--- src/rtl/handshake_packer_pkg.sv ---
// handshake_packer_pkg: shared sizing and keep-mask helpers for the packer
package handshake_packer_pkg;

    localparam int KEEP_MAX = 256;

    function automatic int lane_bits(input int count);
        return (count > 2) ? $clog2(count) : 1;
    endfunction

    function automatic logic [KEEP_MAX-1:0] keep_mask(input int unsigned lane);
        return (KEEP_MAX'(2) << lane) - KEEP_MAX'(1);
    endfunction

endpackage

--- src/rtl/handshake_packer.sv ---
// handshake_packer: packs PACK_COUNT narrow values into one registered wide word
module handshake_packer
    import handshake_packer_pkg::*;
#(
    parameter int VALUE_BITS = 8,
    parameter int PACK_COUNT = 4
) (
    input  logic                             clock,
    input  logic                             reset_n,
    input  logic [VALUE_BITS-1:0]            i_value,
    input  logic                             i_last,
    input  logic                             i_valid,
    output logic                             o_ready,
    output logic [VALUE_BITS*PACK_COUNT-1:0] o_value,
    output logic [PACK_COUNT-1:0]            o_keep,
    output logic                             o_last,
    output logic                             o_valid,
    input  logic                             i_ready
);

    localparam int LW = lane_bits(PACK_COUNT);
    localparam int WW = VALUE_BITS * PACK_COUNT;

    logic [LW-1:0] r_lane;
    logic [WW-1:0] r_acc;
    logic          w_accept;
    logic          w_complete;
    logic [WW-1:0] w_word;

    assign o_ready    = ~o_valid | i_ready;
    assign w_accept   = i_valid & o_ready;
    assign w_complete = w_accept & ((r_lane == LW'(PACK_COUNT - 1)) | i_last);

    // Completed word: stored lanes below the current lane, new value in it, zeros above
    always_comb begin
        w_word = '0;
        for (int k = 0; k < PACK_COUNT; k++) begin
            if (k < int'(r_lane))
                w_word[k*VALUE_BITS +: VALUE_BITS] = r_acc[k*VALUE_BITS +: VALUE_BITS];
            else if (k == int'(r_lane))
                w_word[k*VALUE_BITS +: VALUE_BITS] = i_value;
        end
    end

    // Accumulator and lane counter advance only on accepted values
    always_ff @(posedge clock or negedge reset_n) begin
        if (!reset_n) begin
            r_lane <= '0;
            r_acc  <= '0;
        end else if (w_complete) begin
            r_lane <= '0;
            r_acc  <= '0;
        end else if (w_accept) begin
            r_acc[r_lane*VALUE_BITS +: VALUE_BITS] <= i_value;
            r_lane <= r_lane + LW'(1);
        end
    end

    // Output register loads on a completing beat and drains on transfer
    always_ff @(posedge clock or negedge reset_n) begin
        if (!reset_n) begin
            o_value <= '0;
            o_keep  <= '0;
            o_last  <= 1'b0;
            o_valid <= 1'b0;
        end else if (w_complete) begin
            o_value <= w_word;
            o_keep  <= PACK_COUNT'(keep_mask(int'(r_lane)));
            o_last  <= i_last;
            o_valid <= 1'b1;
        end else if (o_ready) begin
            o_valid <= 1'b0;
        end
    end

endmodule

--- config.mk ---
export PLATFORM = ihp-sg13g2
export DESIGN_NAME = handshake_packer
export DESIGN_NICKNAME = d
export VERILOG_FILES = /design/src/rtl/handshake_packer_pkg.sv /design/src/rtl/handshake_packer.sv
export SDC_FILE = /design/constraint.sdc
export NUM_CORES = 1
export LEC_CHECK = 0
export ABC_CLOCK_PERIOD_IN_PS = 850
export BUFFER_PORTS_ARGS = -buffer_cell sg13g2_buf_1
export CAP_MARGIN = 30
export CORE_MARGIN = 25
export CORE_UTILIZATION = 49
export DETAILED_ROUTE_END_ITERATION = 12
export PLACE_DENSITY = 0.84
export SLEW_MARGIN = 20
export SYNTH_ARGS = -nofsm -noshare
export SYNTH_HDL_FRONTEND = slang
export SYNTH_SLANG_ARGS = --single-unit
--- constraint.sdc ---
create_clock -name clock -period 0.85 [get_ports clock]
set_input_delay 0.1275 -clock clock [delete_from_list [all_inputs] [get_ports clock]]
set_output_delay 0.1275 -clock clock [all_outputs]
set_load 0.02 [all_outputs]
Word-level counts from Yosys, hierarchy flattened
Index checks and enable logic that the tools add are counted.
{"block": "op_classes", "n_addsub": 3, "multipliers": 0, "div_mod_pow": 0, "magnitude_cmp": 3, "eq_ne": 4, "shift": 3, "n_mux": 14, "bitwise_logic": 5, "reduce_logical": 3}
{"operator": "two-way mux 32 bit", "n": 2}
{"operator": "two-way mux 8 bit", "n": 7}
{"operator": "negator 5 -> 34 bit", "n": 1}
{"operator": "variable shift 8 x 34 -> 32 bit, first input constant", "n": 1}
{"operator": "indexed part select 8 x 34 -> 32 bit", "n": 1}
{"operator": "bitwise mux 32 bit", "n": 1}
{"operator": "== test 2 bit, first input constant", "n": 2}
{"operator": "< comparator 1 x 2 -> 1 bit, first input constant", "n": 2}
{"operator": "two-way mux 2 bit", "n": 2}
{"operator": "nonzero test 2 bit", "n": 2}
{"operator": "left shift 2 x 2 -> 4 bit, first input constant", "n": 1}
{"operator": "subtractor 4 x 2 -> 4 bit, second input constant", "n": 1}
{"operator": "adder 2 x 1 -> 2 bit, second input constant", "n": 1}
{"operator": "bitwise AND 1 bit", "n": 2}
{"operator": "== test 1 x 2 -> 1 bit, first input constant", "n": 1}
{"operator": "== test 2 bit, second input constant", "n": 1}
{"operator": "logical NOT 2 bit", "n": 1}
{"operator": "< comparator 2 bit, first input constant", "n": 1}
{"operator": "two-way mux 1 bit", "n": 2}
{"operator": "bitwise OR 1 bit", "n": 2}
{"operator": "NOT 1 bit", "n": 1}
{"block": "word_totals", "register_bits": 72, "latchBits": 0, "mem_bits_rw": 0, "romBits": 0, "input_bits": 13, "output_inout_bits": 39, "word_cells": 41, "memories": 0}

Longest topological paths before layout
Gate-level depths: netlist of run 1.
{"block": "depth", "ltp_word": 5, "mapped_depth": 7, "mapped_depth_nobuf": 5}

Worst setup path before layout of run 1
No wires, ideal clock.
{"block": "synth_timing", "path_kind": "register -> register", "start": "register o_valid", "end": "register o_value[10]", "setup_ns": 0.128, "arrival_ns": 0.857, "t_required_ns": 0.722, "setup_slack_ns": -0.135, "path_stages_with_launch": 8, "path_buffers": 2, "synth_period_minus_slack_ns": 0.985, "path_cell_list": "dfrbpq_1 > nor2b_2 > inv_2 > nand3_1 > buf_8 > buf_16 > a22oi_1 > o21ai_1"}
{"block": "synth_via", "elab_chain_cells": 4}
{"element": "start, declared", "line": "handshake_packer.sv:17", "text": "output logic o_valid,"}
{"element": "start signal, assigned", "line": "handshake_packer.sv:65", "text": "o_valid <= 1'b0;"}
{"element": "start signal, assigned", "line": "handshake_packer.sv:70", "text": "o_valid <= 1'b1;"}
{"element": "start signal, assigned", "line": "handshake_packer.sv:72", "text": "o_valid <= 1'b0;"}
{"element": "NOT 1 bit", "line": "handshake_packer.sv:30", "text": "assign o_ready = ~o_valid | i_ready;"}
{"element": "bitwise OR 1 bit", "line": "handshake_packer.sv:30"}
{"element": "net o_ready", "line": "handshake_packer.sv:13", "text": "output logic o_ready,"}
{"element": "bitwise AND 1 bit", "line": "handshake_packer.sv:31", "text": "assign w_accept = i_valid & o_ready;"}
{"element": "bitwise AND 1 bit", "line": "handshake_packer.sv:32", "text": "assign w_complete = w_accept & ((r_lane == LW'(PACK_COUNT - 1)) | i_last);"}
{"element": "end signal, assigned", "line": "handshake_packer.sv:67", "text": "o_value <= w_word;"}
{"element": "end, declared", "line": "handshake_packer.sv:14", "text": "output logic [VALUE_BITS*PACK_COUNT-1:0] o_value,"}
The timed path passes the listed nets, and every way through them passes these cells.
A chain may end at the register's enable or synchronous reset.

Final worst setup path of run 1
{"block": "layout_timing", "start": "register o_valid", "end": "register r_acc[16]"}
{"block": "layout_via", "elab_chain_cells": 5, "word_cells_on_any_way": 6, "cone_classes": "1 x mux; 4 x bitwise; 1 x reduce/logical"}
{"element": "NOT 1 bit (*)", "line": "handshake_packer.sv:30"}
{"element": "bitwise OR 1 bit (*)", "line": "handshake_packer.sv:30"}
{"element": "bitwise AND 1 bit (*)", "line": "handshake_packer.sv:31"}
{"element": "bitwise AND 1 bit", "line": "handshake_packer.sv:32"}
{"element": "two-way mux 32 bit or nonzero test 2 bit (tied branches)"}
{"element": "end signal, assigned by index", "line": "handshake_packer.sv:54", "text": "r_acc[r_lane*VALUE_BITS +: VALUE_BITS] <= i_value;"}
{"element": "end, declared", "line": "handshake_packer.sv:25", "text": "logic [WW-1:0] r_acc;"}
Mark *: on every way between the ends. The rest lies on a longest branch, timed or not.

==> results of run 1 <==
## through the flow
step / util, % / std cells / setup WS (ns)
floorplan: - / 320 / -0.0676
global placement: 59.1 / 423 / -0.0873
detailed placement: 59.1 / 423 / -0.118
CTS: 65.1 / 460 / -0.197
global route: 66.9 / 463 / -0.251
finish: 66.9 / 463 / -0.200
## routing by layer
layer	vias to the layer above	wire length (microns)
Metal3	82	5260
Metal5	-	0
Metal2	1217	6710
Metal4	0	347
Metal1	1419	-
## final timing paths
kind / end / cells past startpoint
max in group asynchronous: r_acc[16] / 3
hold / removal: r_acc[17] / 3
min in group asynchronous: o_value[26] / 2
hold reg to reg: o_value[6] / 2
setup / recovery: r_acc[16] / 7
setup reg to reg: r_acc[16] / 7
## worst min-delay path: stages
cell     delay (ns)
buf_1          0.10
nand2_1        0.05
o21ai_1        0.05
## cell usage after synthesis, types with 2 or more instances
master     n  area share, %
buf_8      7            3.0
buf_2      7            1.2
buf_1      3           0.40
a21oi_1    9            1.5
nor2_1     3           0.40
dfrbpq_1  64             57
buf_4      3           0.79
nor2b_1   17            2.8
nand2_1   60            7.9
o21ai_1   76             13
nor2b_2    2           0.46
nor4_2     2           0.79
nand2b_1   2           0.33
nand3_1   18            3.0
a22oi_1   17            3.4
inv_1     20            2.0
## power breakdown
group          switching (mW)  internal, mW
sequential              0.277          5.11
combinational            1.19         0.849
clock                   0.868          1.61
## state kept, by name, summed over array words and instances (netlist names)
| name | flops |
|---|---|
| r_lane | 2 |
| o_valid | 1 |
| o_value | 32 |
| o_keep | 4 |
| r_acc | 24 |
| o_last | 1 |
## cell families (layout without fill, tap and decap cells)
| logic type | after synthesis | after routing | synth area share [%] |
|---|---|---|---|
| compound gates | 103 | 103 | 17.6 |
| simple gates | 111 | 111 | 17.1 |
| flops | 64 | 64 | 57.0 |
| buf+inv | 42 | 185 | 8.27 |
## timing repair
| item | 4_1_cts | 5_1_grt |
|---|---|---|
| setup buffers | 7 | 4 |
| endpoints found under the setup margin | 65 | 66 |
| resized for setup | 21 | 25 |
| pin swaps | 10 | 5 |
## area by class of cell
type | count | share of cell area, %
Multi-Input combinational cell | 214 | 27.8
Timing Repair Buffer | 132 | 19.9
Clock buffer | 32 | 6.97
Sequential cell | 64 | 43.7
Inverter | 21 | 1.67
==> summary.md, run 1 <==
| Metric | Value |
|---|---|
| Status | `finished with violations` |
| Violated checks | `max-fanout violations, negative setup slack` |
| DR vias/cell | `5.87` |
| ANT cells | `0` |
| Setup TNS | `-8.89 ns` |
| Global Route Metal3 Usage | `between 10% and 20%` |
| Syn Area/Cell | `17.2 sq um` |
| HP Start | `i_value[1]` |
| Max-fanout violation count | `1` |
| Initial antenna violation count | `0` |
| Syn_nets | `around 330` |
| Max_cap viols | `0` |
| Fin nets | `about 460` |
| Finished Cell Area | `~7200 sq um` |
| Initial Utilization | `51.3%` |
| Synth Flop Type | `dfrbpq_1` |
| Reg2reg start | `o_valid` |
| N_taps | `0` |
| Crit-path cells | `nor2b_2 > buf_1 > buf_8 > nor3_2 > buf_2 > nand2_1 > o21ai_1` |
| CP delay by family, top | `buffers and inverters` |
| Post-DP Area | `about 6300 sq um` |
| Post-DP HPWL | `a little over 9 mm` |
| WL per Instance | `between 20 and 30 microns` |
| Worst setup EP type | `flip-flop` |
| Max Clk Rate | `roughly 950 MHz` |
| Worst Max-Slew Pin Slew | `roughly 0.20 ns` |
| Commonest cells after routing, fill and taps aside | `buf_1, o21ai_1, dfrbpq_1` |
| Grt ovf | `0` |
| Worst setup SP type | `flip-flop` |
| Die area | `between 20000 and 25000 sq um` |
| Max IR drop VDD | `between 20 and 25 mV` |
| Post-synthesis sequential area ratio | `57.0%` |
| Post-CTS Hold Buffers | `0` |
| LEAKAGE | `between 200 and 300 nW` |
| CTS tree | `built` |
| Synthesized instance count | `320` |
| Input/output buffers | `between 50 and 60` |
| Width of the chip | `about 160 microns` |
| Worst setup margin | `-0.200 ns` |
| Yosys reg bits | `between 60 and 70` |
| Worst skew pair latency | `0.33 ns` |
| Sink Count | `between 60 and 70` |
| Pin count of the biggest net entering global routing | `17` |
| Reg2Reg Setup Slack | `-0.20 ns` |
| Worst endpoint data arrival time | `~1.3 ns` |
| Grt peak-use layer | `Metal2` |
| Synth-to-layout area growth | `30.5%` |
| RSZ-0062 raised after global routing | `true` |
| Endpoints failing setup | `between 60 and 70` |
| Final Max Slew Viols | `0` |
| Critical Path Max Stage Delay | `~0.18 ns` |
| Min Clock Period, post-route | `1.05 ns` |
| 1st-iter DRT viols | `approximately 260` |
| Multi-input gate area | `~2000 sq um` |
| Slowest-stage cell, CP | `dfrbpq_2` |
| Pwr Total | `between 9 and 10 mW` |
| Synth cell types | `26` |
| Register area | `approximately 3100 sq um` |
| WP data required | `between 1 and 1.5 ns` |
| Root Buffer | `buf_4` |
| CORE AREA | `between 10000 and 15000 sq um` |
| Wire length after detailed routing | `12.3 mm` |
| I/O pin count | `52` |
| All-layer global routing usage | `roughly 7.0%` |
| Total number of vias | `around 2700` |
| DRC | `0` |
| Worst-case clock skew | `just under 0.006 ns` |
| Kind of critical path | `reg -> reg` |
| Slew headroom | `92.1%` |
| Htree depth | `4` |
| Worst hold margin | `roughly 0.031 ns` |
| CTS Buf Count | `17` |
| RePlAce Congestion | `0.513` |
| Fill cell count | `520` |
| Vias in the first global route | `2793` |
| Initial DRT Pass Iterations | `4` |
| Metal2 Use GR | `approximately 18%` |
| Mapped cell area | `about 5500 sq um` |
| Post-DRT Antenna Nets | `0` |
| Clock-pin slew on the worst setup and hold paths | `about 0.030 ns` |
| Critical Path Start | `o_valid` |
| Commonest non-fill, non-tap cell in the layout | `buf_1` |
| Crit-path max FO | `4` |
| Clk buf depth | `2` |
| Worst Hold Class | `in -> reg` |
| Warnings, synthesis | `1` |
| # rows | `27` |
| Final period utilization | `124%` |
| Die height | `between 150 and 200 microns` |
| GR Util Metal4 | `less than 1%` |
| WP buf/inv | `3` |
| Fraction of layout cells with a size suffix above 1 | `between 20% and 30%` |
| Fin. Hold Viols | `0` |
| First-pass GRT wire length | `about 19 mm` |
| Pwr Density | `around 1400 nW/um^2` |
Power figures use the tool's default switching activity.
==> run 2: changes to the inputs <==
--- a/config.mk
+++ b/config.mk
@@ -12,6 +12,7 @@
 export CORE_UTILIZATION = 49
 export DETAILED_ROUTE_END_ITERATION = 12
 export PLACE_DENSITY = 0.84
+export SETUP_SLACK_MARGIN = 0.15
 export SLEW_MARGIN = 20
 export SYNTH_ARGS = -nofsm -noshare
 export SYNTH_HDL_FRONTEND = slang
==> summary.md, run 2 (synthesized netlist as in run 1, its figures left out) <==
| Metric | Value |
|---|---|
| WP data required | `1.05 ns (about the same)` |
| Worst-case clock skew | `0.0113 ns (+0.00542 ns)` |
| Cell count of the worst reg-to-reg path | `7 (unchanged)` |
| Worst skew pair latency | `0.34 ns (about the same)` |
| Min Clock Period, post-route | `1.02 ns (-0.0331 ns)` |
| Worst Hold Class | `in -> reg` |
| Max_cap viols | `0 (unchanged)` |
| Initial antenna violation count | `0 (unchanged)` |
| Post-DRT Antenna Nets | `0 (unchanged)` |
| Max-fanout violation count | `1 (unchanged)` |
| Setup TNS | `-6.53 ns (+2.36 ns)` |
| CTS Buf Count | `17 (unchanged)` |
| Max Clk Rate | `983 MHz (+3.3%)` |
| Initial DRT Pass Iterations | `4 (unchanged)` |
| Dpl cells | `426 (+0.71%)` |
| Reg2Reg Setup Slack | `-0.17 ns (+0.03 ns)` |
| Fin. Hold Viols | `0 (unchanged)` |
| Worst setup SP type | `flip-flop` |
| Worst setup margin | `-0.167 ns (+0.0331 ns)` |
| Grt ovf | `0 (unchanged)` |
| Largest Register | `o_value` |
| I/O pin count | `52 (unchanged)` |
| Metal2 wire length | `7.84 mm (+17%)` |
| Clk buf depth | `2 (unchanged)` |
| Reg2reg start | `o_valid` |
| Total number of vias | `3025 (+11%)` |
| RSZ-0062 raised after global routing | `true` |
| Worst setup EP type | `flip-flop` |
| Die area | `24300 sq um (unchanged)` |
| Pwr Total | `11.3 mW (+14%)` |
| Fill cell count | `409 (-21%)` |
| HP Start | `i_value[6]` |
| Die height | `156 microns (unchanged)` |
| Synth-to-layout area growth | `53.5%` |
| CTS tree | `built` |
| DRC | `0 (unchanged)` |
| First-pass GRT wire length | `21.6 mm (+16%)` |
| CORE AREA | `10700 sq um (unchanged)` |
| Metal4 wire len | `533 microns (+54%)` |
| Wire length after detailed routing | `14.0 mm (+14%)` |
| Endpoints failing setup | `66 (+1.5%)` |
| Worst Max-Slew Pin Slew | `0.195 ns (-0.00325 ns)` |
| Clock-pin slew on the worst setup and hold paths | `0.03 ns (about the same)` |
| Root Buffer | `buf_4` |
| Width of the chip | `156 microns (unchanged)` |
| Worst hold margin | `0.0414 ns (+0.0103 ns)` |
| Post-Layout Cell Count | `513 (+11%)` |
| Biggest regs | `o_value x32, r_acc x24, o_keep x4` |
| Vias in the first global route | `2999 (+7.4%)` |
| LEAKAGE | `238 nW (-13%)` |
| WL per Instance | `27.3 microns (+2.8%)` |
| RePlAce Congestion | `0.512 (-0.21%)` |
| Violated checks | `max-fanout violations, negative setup slack` |
| ANT cells | `0 (unchanged)` |
| Final Max Slew Viols | `0 (unchanged)` |
| # rows | `27 (unchanged)` |
| Reg2reg end | `r_acc[20]` |
| All-layer global routing usage | `8.06% (+1.1 points)` |
| Commonest cells after routing, fill and taps aside | `buf_1, o21ai_1, buf_8` |
| Commonest non-fill, non-tap cell in the layout | `buf_1` |
| N_taps | `0 (unchanged)` |
| Htree depth | `4 (unchanged)` |
| Max IR drop VDD | `18.3 mV (-25%)` |
| Input/output buffers | `51 (unchanged)` |
| Post-DP HPWL | `9.39 mm (+2.4%)` |
| Initial Utilization | `51.3% (unchanged)` |
| Finished Core Util | `78.8% (+12 points)` |
| DR vias/cell | `5.90 (+0.45%)` |
| Largest register FFs | `32 (unchanged)` |
| WL Metal3 | `5.66 mm (+7.5%)` |
| Pwr Density | `1330 nW/um^2 (-3.4%)` |
| Status | `finished with violations` |
| Fraction of layout cells with a size suffix above 1 | `37.0% (+15 points)` |
| Crit-path max FO | `6 (+2)` |
| 1st-iter DRT viols | `180 (-30%)` |
| Final period utilization | `120% (-3.9 points)` |
| Kind of critical path | `reg -> reg` |
| Fin nets | `513 (+11%)` |
| Hold Path End | `o_value[30]` |
| Slew headroom | `92.2% (+0.13 points)` |
| Pin count of the biggest net entering global routing | `17 (unchanged)` |
| Sink Count | `64 (unchanged)` |
| Hold path depth | `3 (unchanged)` |
| Worst endpoint data arrival time | `1.21 ns (-0.04 ns)` |
run 2: power breakdown:
part | internal (mW) | switching [mW] | total, mW
clock network | 1.62 | 0.928 | 2.54
registers | 5.20 | 0.376 | 5.57
logic | 1.78 | 1.37 | 3.15
run 2: through the flow:
stage	setup WS, ns	area [sq um]
after global routing	-0.240	8450
after floorplan	-0.0676	5570
after global placement	-0.0584	6430
after CTS	-0.140	8230
final	-0.167	8450
after detailed placement	-0.0788	6430
run 2: layer usage:
metal   GRT usage (%)  vias to the layer above  share of wire, %
Metal5              0                        -                 0
Metal4          0.189                        0               3.8
Metal3           11.9                       99                40
Metal2           21.2                     1408                56
Metal1              -                     1518                 -
run 2: worst max path at each step:
stage / slack, ns / depth (start not counted) / start / to
4_1_cts: -0.14 / 4 / o_valid / o_ready
3_5_place_dp: -0.08 / 6 / o_valid / r_acc[20]
6_report: -0.17 / 7 / o_valid / r_acc[20]
5_1_grt: -0.24 / 8 / o_valid / r_lane[0]
3_3_place_gp: -0.06 / 7 / i_last / o_value[12]
2_1_floorplan: -0.07 / 7 / o_valid / o_value[10]
run 2: final cells by class:
type                       instances  area [sq um]  area share, %
timing repair buffer             182          2580           30.6
inverter                          21           120           1.42
clock buffer                      32           501           5.93
multi-input combinational        214          2040           24.2
sequential                        64          3210           37.9
run 2: repair_timing:
action | 4_1_cts | 5_1_grt
gates resized for setup | 156 | 16
setup endpoints to repair | 103 | 103
hold buffers | 0 | 1
pin swaps | 28 | 14
endpoints found under the hold margin | 0 | 1
cloned | 0 | 0
setup buffers | 41 | 13
run 2: critical path, cell delays in order (launching register included):
cell      delay, ns
dfrbpq_2       0.18
nor2b_2        0.09
buf_2          0.08
buf_4          0.08
nor3_2         0.10
buf_2          0.15
nand2_2        0.06
o21ai_1        0.13
==> run 3: changes to the inputs <==
--- a/config.mk
+++ b/config.mk
@@ -13,6 +13,7 @@
 export DETAILED_ROUTE_END_ITERATION = 12
 export PLACE_DENSITY = 0.84
 export SETUP_SLACK_MARGIN = 0.15
+export SKIP_LAST_GASP = 1
 export SLEW_MARGIN = 20
 export SYNTH_ARGS = -nofsm -noshare
 export SYNTH_HDL_FRONTEND = slang
==> summary.md, run 3 (synthesized netlist as in run 1, its figures left out) <==
| Metric | Value |
|---|---|
| Largest register FFs | `32 (unchanged)` |
| Initial DRT Pass Iterations | `4 (unchanged)` |
| Worst setup SP type | `flip-flop` |
| RePlAce Congestion | `0.512 (unchanged)` |
| Worst endpoint data arrival time | `1.21 ns (about the same)` |
| Pin count of the biggest net entering global routing | `17 (unchanged)` |
| Hold Path End | `o_value[30]` |
| Violated checks | `max-fanout violations, negative setup slack` |
| CORE AREA | `10700 sq um (unchanged)` |
| Max_cap viols | `0 (unchanged)` |
| Crit-path max FO | `6 (unchanged)` |
| CTS tree | `built` |
| Sink Count | `64 (unchanged)` |
| Pwr Density | `1330 nW/um^2 (about the same)` |
| First-pass GRT wire length | `21.6 mm (unchanged)` |
| Fin nets | `513 (unchanged)` |
| Cell count of the worst reg-to-reg path | `7 (unchanged)` |
| WP data required | `1.05 ns (about the same)` |
| Worst-case clock skew | `0.00831 ns (-0.00294 ns)` |
| Final period utilization | `119% (-0.28 points)` |
| Initial antenna violation count | `0 (unchanged)` |
| Finished Cell Area | `8440 sq um (-0.17%)` |
| DP Worst Slack | `-0.0788 ns (unchanged)` |
| Clk buf depth | `2 (unchanged)` |
| Root Buffer | `buf_4` |
| Post-DP Area | `6430 sq um (unchanged)` |
| Max-fanout violation count | `1 (unchanged)` |
| Endpoints failing setup | `66 (unchanged)` |
| Worst setup EP type | `flip-flop` |
| ANT cells | `0 (unchanged)` |
| Reg2Reg Setup Slack | `-0.16 ns (about the same)` |
| # rows | `27 (unchanged)` |
| Setup TNS | `-6.40 ns (+0.128 ns)` |
| 1st-iter DRT viols | `213 (+18%)` |
| Worst setup margin | `-0.165 ns (+0.00238 ns)` |
| Die height | `156 microns (unchanged)` |
| HP Start | `i_value[6]` |
| Reg2reg start | `o_valid` |
| Kind of critical path | `reg -> reg` |
| Htree depth | `4 (unchanged)` |
| Clock-pin slew on the worst setup and hold paths | `0.03 ns (about the same)` |
| Reg2reg end | `r_acc[20]` |
| Post-DP HPWL | `9.39 mm (unchanged)` |
| Final Max Slew Viols | `0 (unchanged)` |
| Status | `finished with violations` |
| Largest Register | `o_value` |
| Biggest regs | `o_value x32, r_acc x24, o_keep x4` |
| Fin. Hold Viols | `0 (unchanged)` |
| CTS Buf Count | `17 (unchanged)` |
| Commonest non-fill, non-tap cell in the layout | `buf_1` |
| All-layer global routing usage | `8.06% (about the same)` |
| I/O pin count | `52 (unchanged)` |
| Initial Utilization | `51.3% (unchanged)` |
| Total number of vias | `3031 (+0.20%)` |
| Max IR drop VDD | `18.2 mV (-0.15%)` |
| Grt ovf | `0 (unchanged)` |
| WL per Instance | `27.3 microns (about the same)` |
| N_taps | `0 (unchanged)` |
| Vias in the first global route | `3000 (+0.033%)` |
| Fraction of layout cells with a size suffix above 1 | `37.0% (unchanged)` |
| Commonest cells after routing, fill and taps aside | `buf_1, o21ai_1, buf_8` |
| Width of the chip | `156 microns (unchanged)` |
| Max Clk Rate | `985 MHz (+0.23%)` |
| RSZ-0062 raised after global routing | `true` |
| Slew headroom | `92.2% (about the same)` |
| LEAKAGE | `238 nW (about the same)` |
| Hold path depth | `3 (unchanged)` |
| Synth-to-layout area growth | `53.3%` |
| Worst Max-Slew Pin Slew | `0.196 ns (+0.00136 ns)` |
| Input/output buffers | `51 (unchanged)` |
| Fill cell count | `410 (+0.24%)` |
| DR vias/cell | `5.91 (+0.20%)` |
| Post-DRT Antenna Nets | `0 (unchanged)` |
| Min Clock Period, post-route | `1.01 ns (-0.00238 ns)` |
| Die area | `24300 sq um (unchanged)` |
| DRC | `0 (unchanged)` |
| Wire length after detailed routing | `14.0 mm (about the same)` |
| Worst skew pair latency | `0.34 ns (about the same)` |
| Worst Hold Class | `in -> reg` |
run 3: routing by layer:
metal | up-vias | track usage (%) | wire (microns)
Metal1 | 1516 | - | -
Metal2 | 1404 | 21.2 | 7740
Metal3 | 111 | 11.9 | 5620
Metal4 | 0 | 0.189 | 663
Metal5 | - | 0 | 0
run 3: cell type report:
class                      instances  area [sq um]  share of cell area, %
multi-input combinational        214          2040                   24.2
clock buffer                      32           501                   5.94
inverter                          21           120                   1.42
timing repair buffer             182          2570                   30.5
sequential                        64          3210                   38.0
run 3: how the worst max path moves through the flow:
stage,start,endpoint,slack [ns],cells past startpoint
after floorplan,o_valid,o_value[10],-0.07,7
after global placement,i_last,o_value[12],-0.06,7
after detailed placement,o_valid,r_acc[20],-0.08,6
after CTS,o_valid,o_ready,-0.14,4
after global routing,o_valid,r_lane[0],-0.24,8
final,o_valid,r_acc[20],-0.16,7
run 3: power breakdown:
part | total (mW) | switching, mW | internal, mW
Sequential | 5.57 | 0.372 | 5.20
Combinational | 3.14 | 1.37 | 1.77
Clock | 2.54 | 0.929 | 1.62
Total | 11.2 | 2.67 | 8.58
run 3: worst max-delay path, cell delays in order, from the launching register on:
cell and delay [ns]:
dfrbpq_2 0.18, nor2b_2 0.09, buf_2 0.08, buf_4 0.08, nor3_2 0.10, buf_2 0.15, nand2_2 0.06, o21ai_1 0.13
run 3: repair_timing:
action / 4_1_cts / 5_1_grt
pin swaps: 27 / 15
setup buffers: 41 / 13
gates cloned: 0 / 0
gates resized for setup: 155 / 16
hold endpoints to repair: 0 / 1
endpoints found under the setup margin: 103 / 103
hold buffers: 0 / 1
run 3: through the flow:
| step | hold slack, ns | utilization (%) | instances | power (mW) |
|---|---|---|---|---|
| 5_1_grt | 0.0225 | 78.6 | 513 | 11.7 |
| 6_report | 0.0416 | 78.6 | 513 | 11.2 |
| 4_1_cts | 0.00933 | 76.6 | 499 | 11.1 |
| 3_3_place_gp | 0.272 | 60.0 | 426 | 7.30 |
| 3_5_place_dp | 0.275 | 60.0 | 426 | 7.40 |
| 2_1_floorplan | 0.225 | - | 320 | 6.56 |
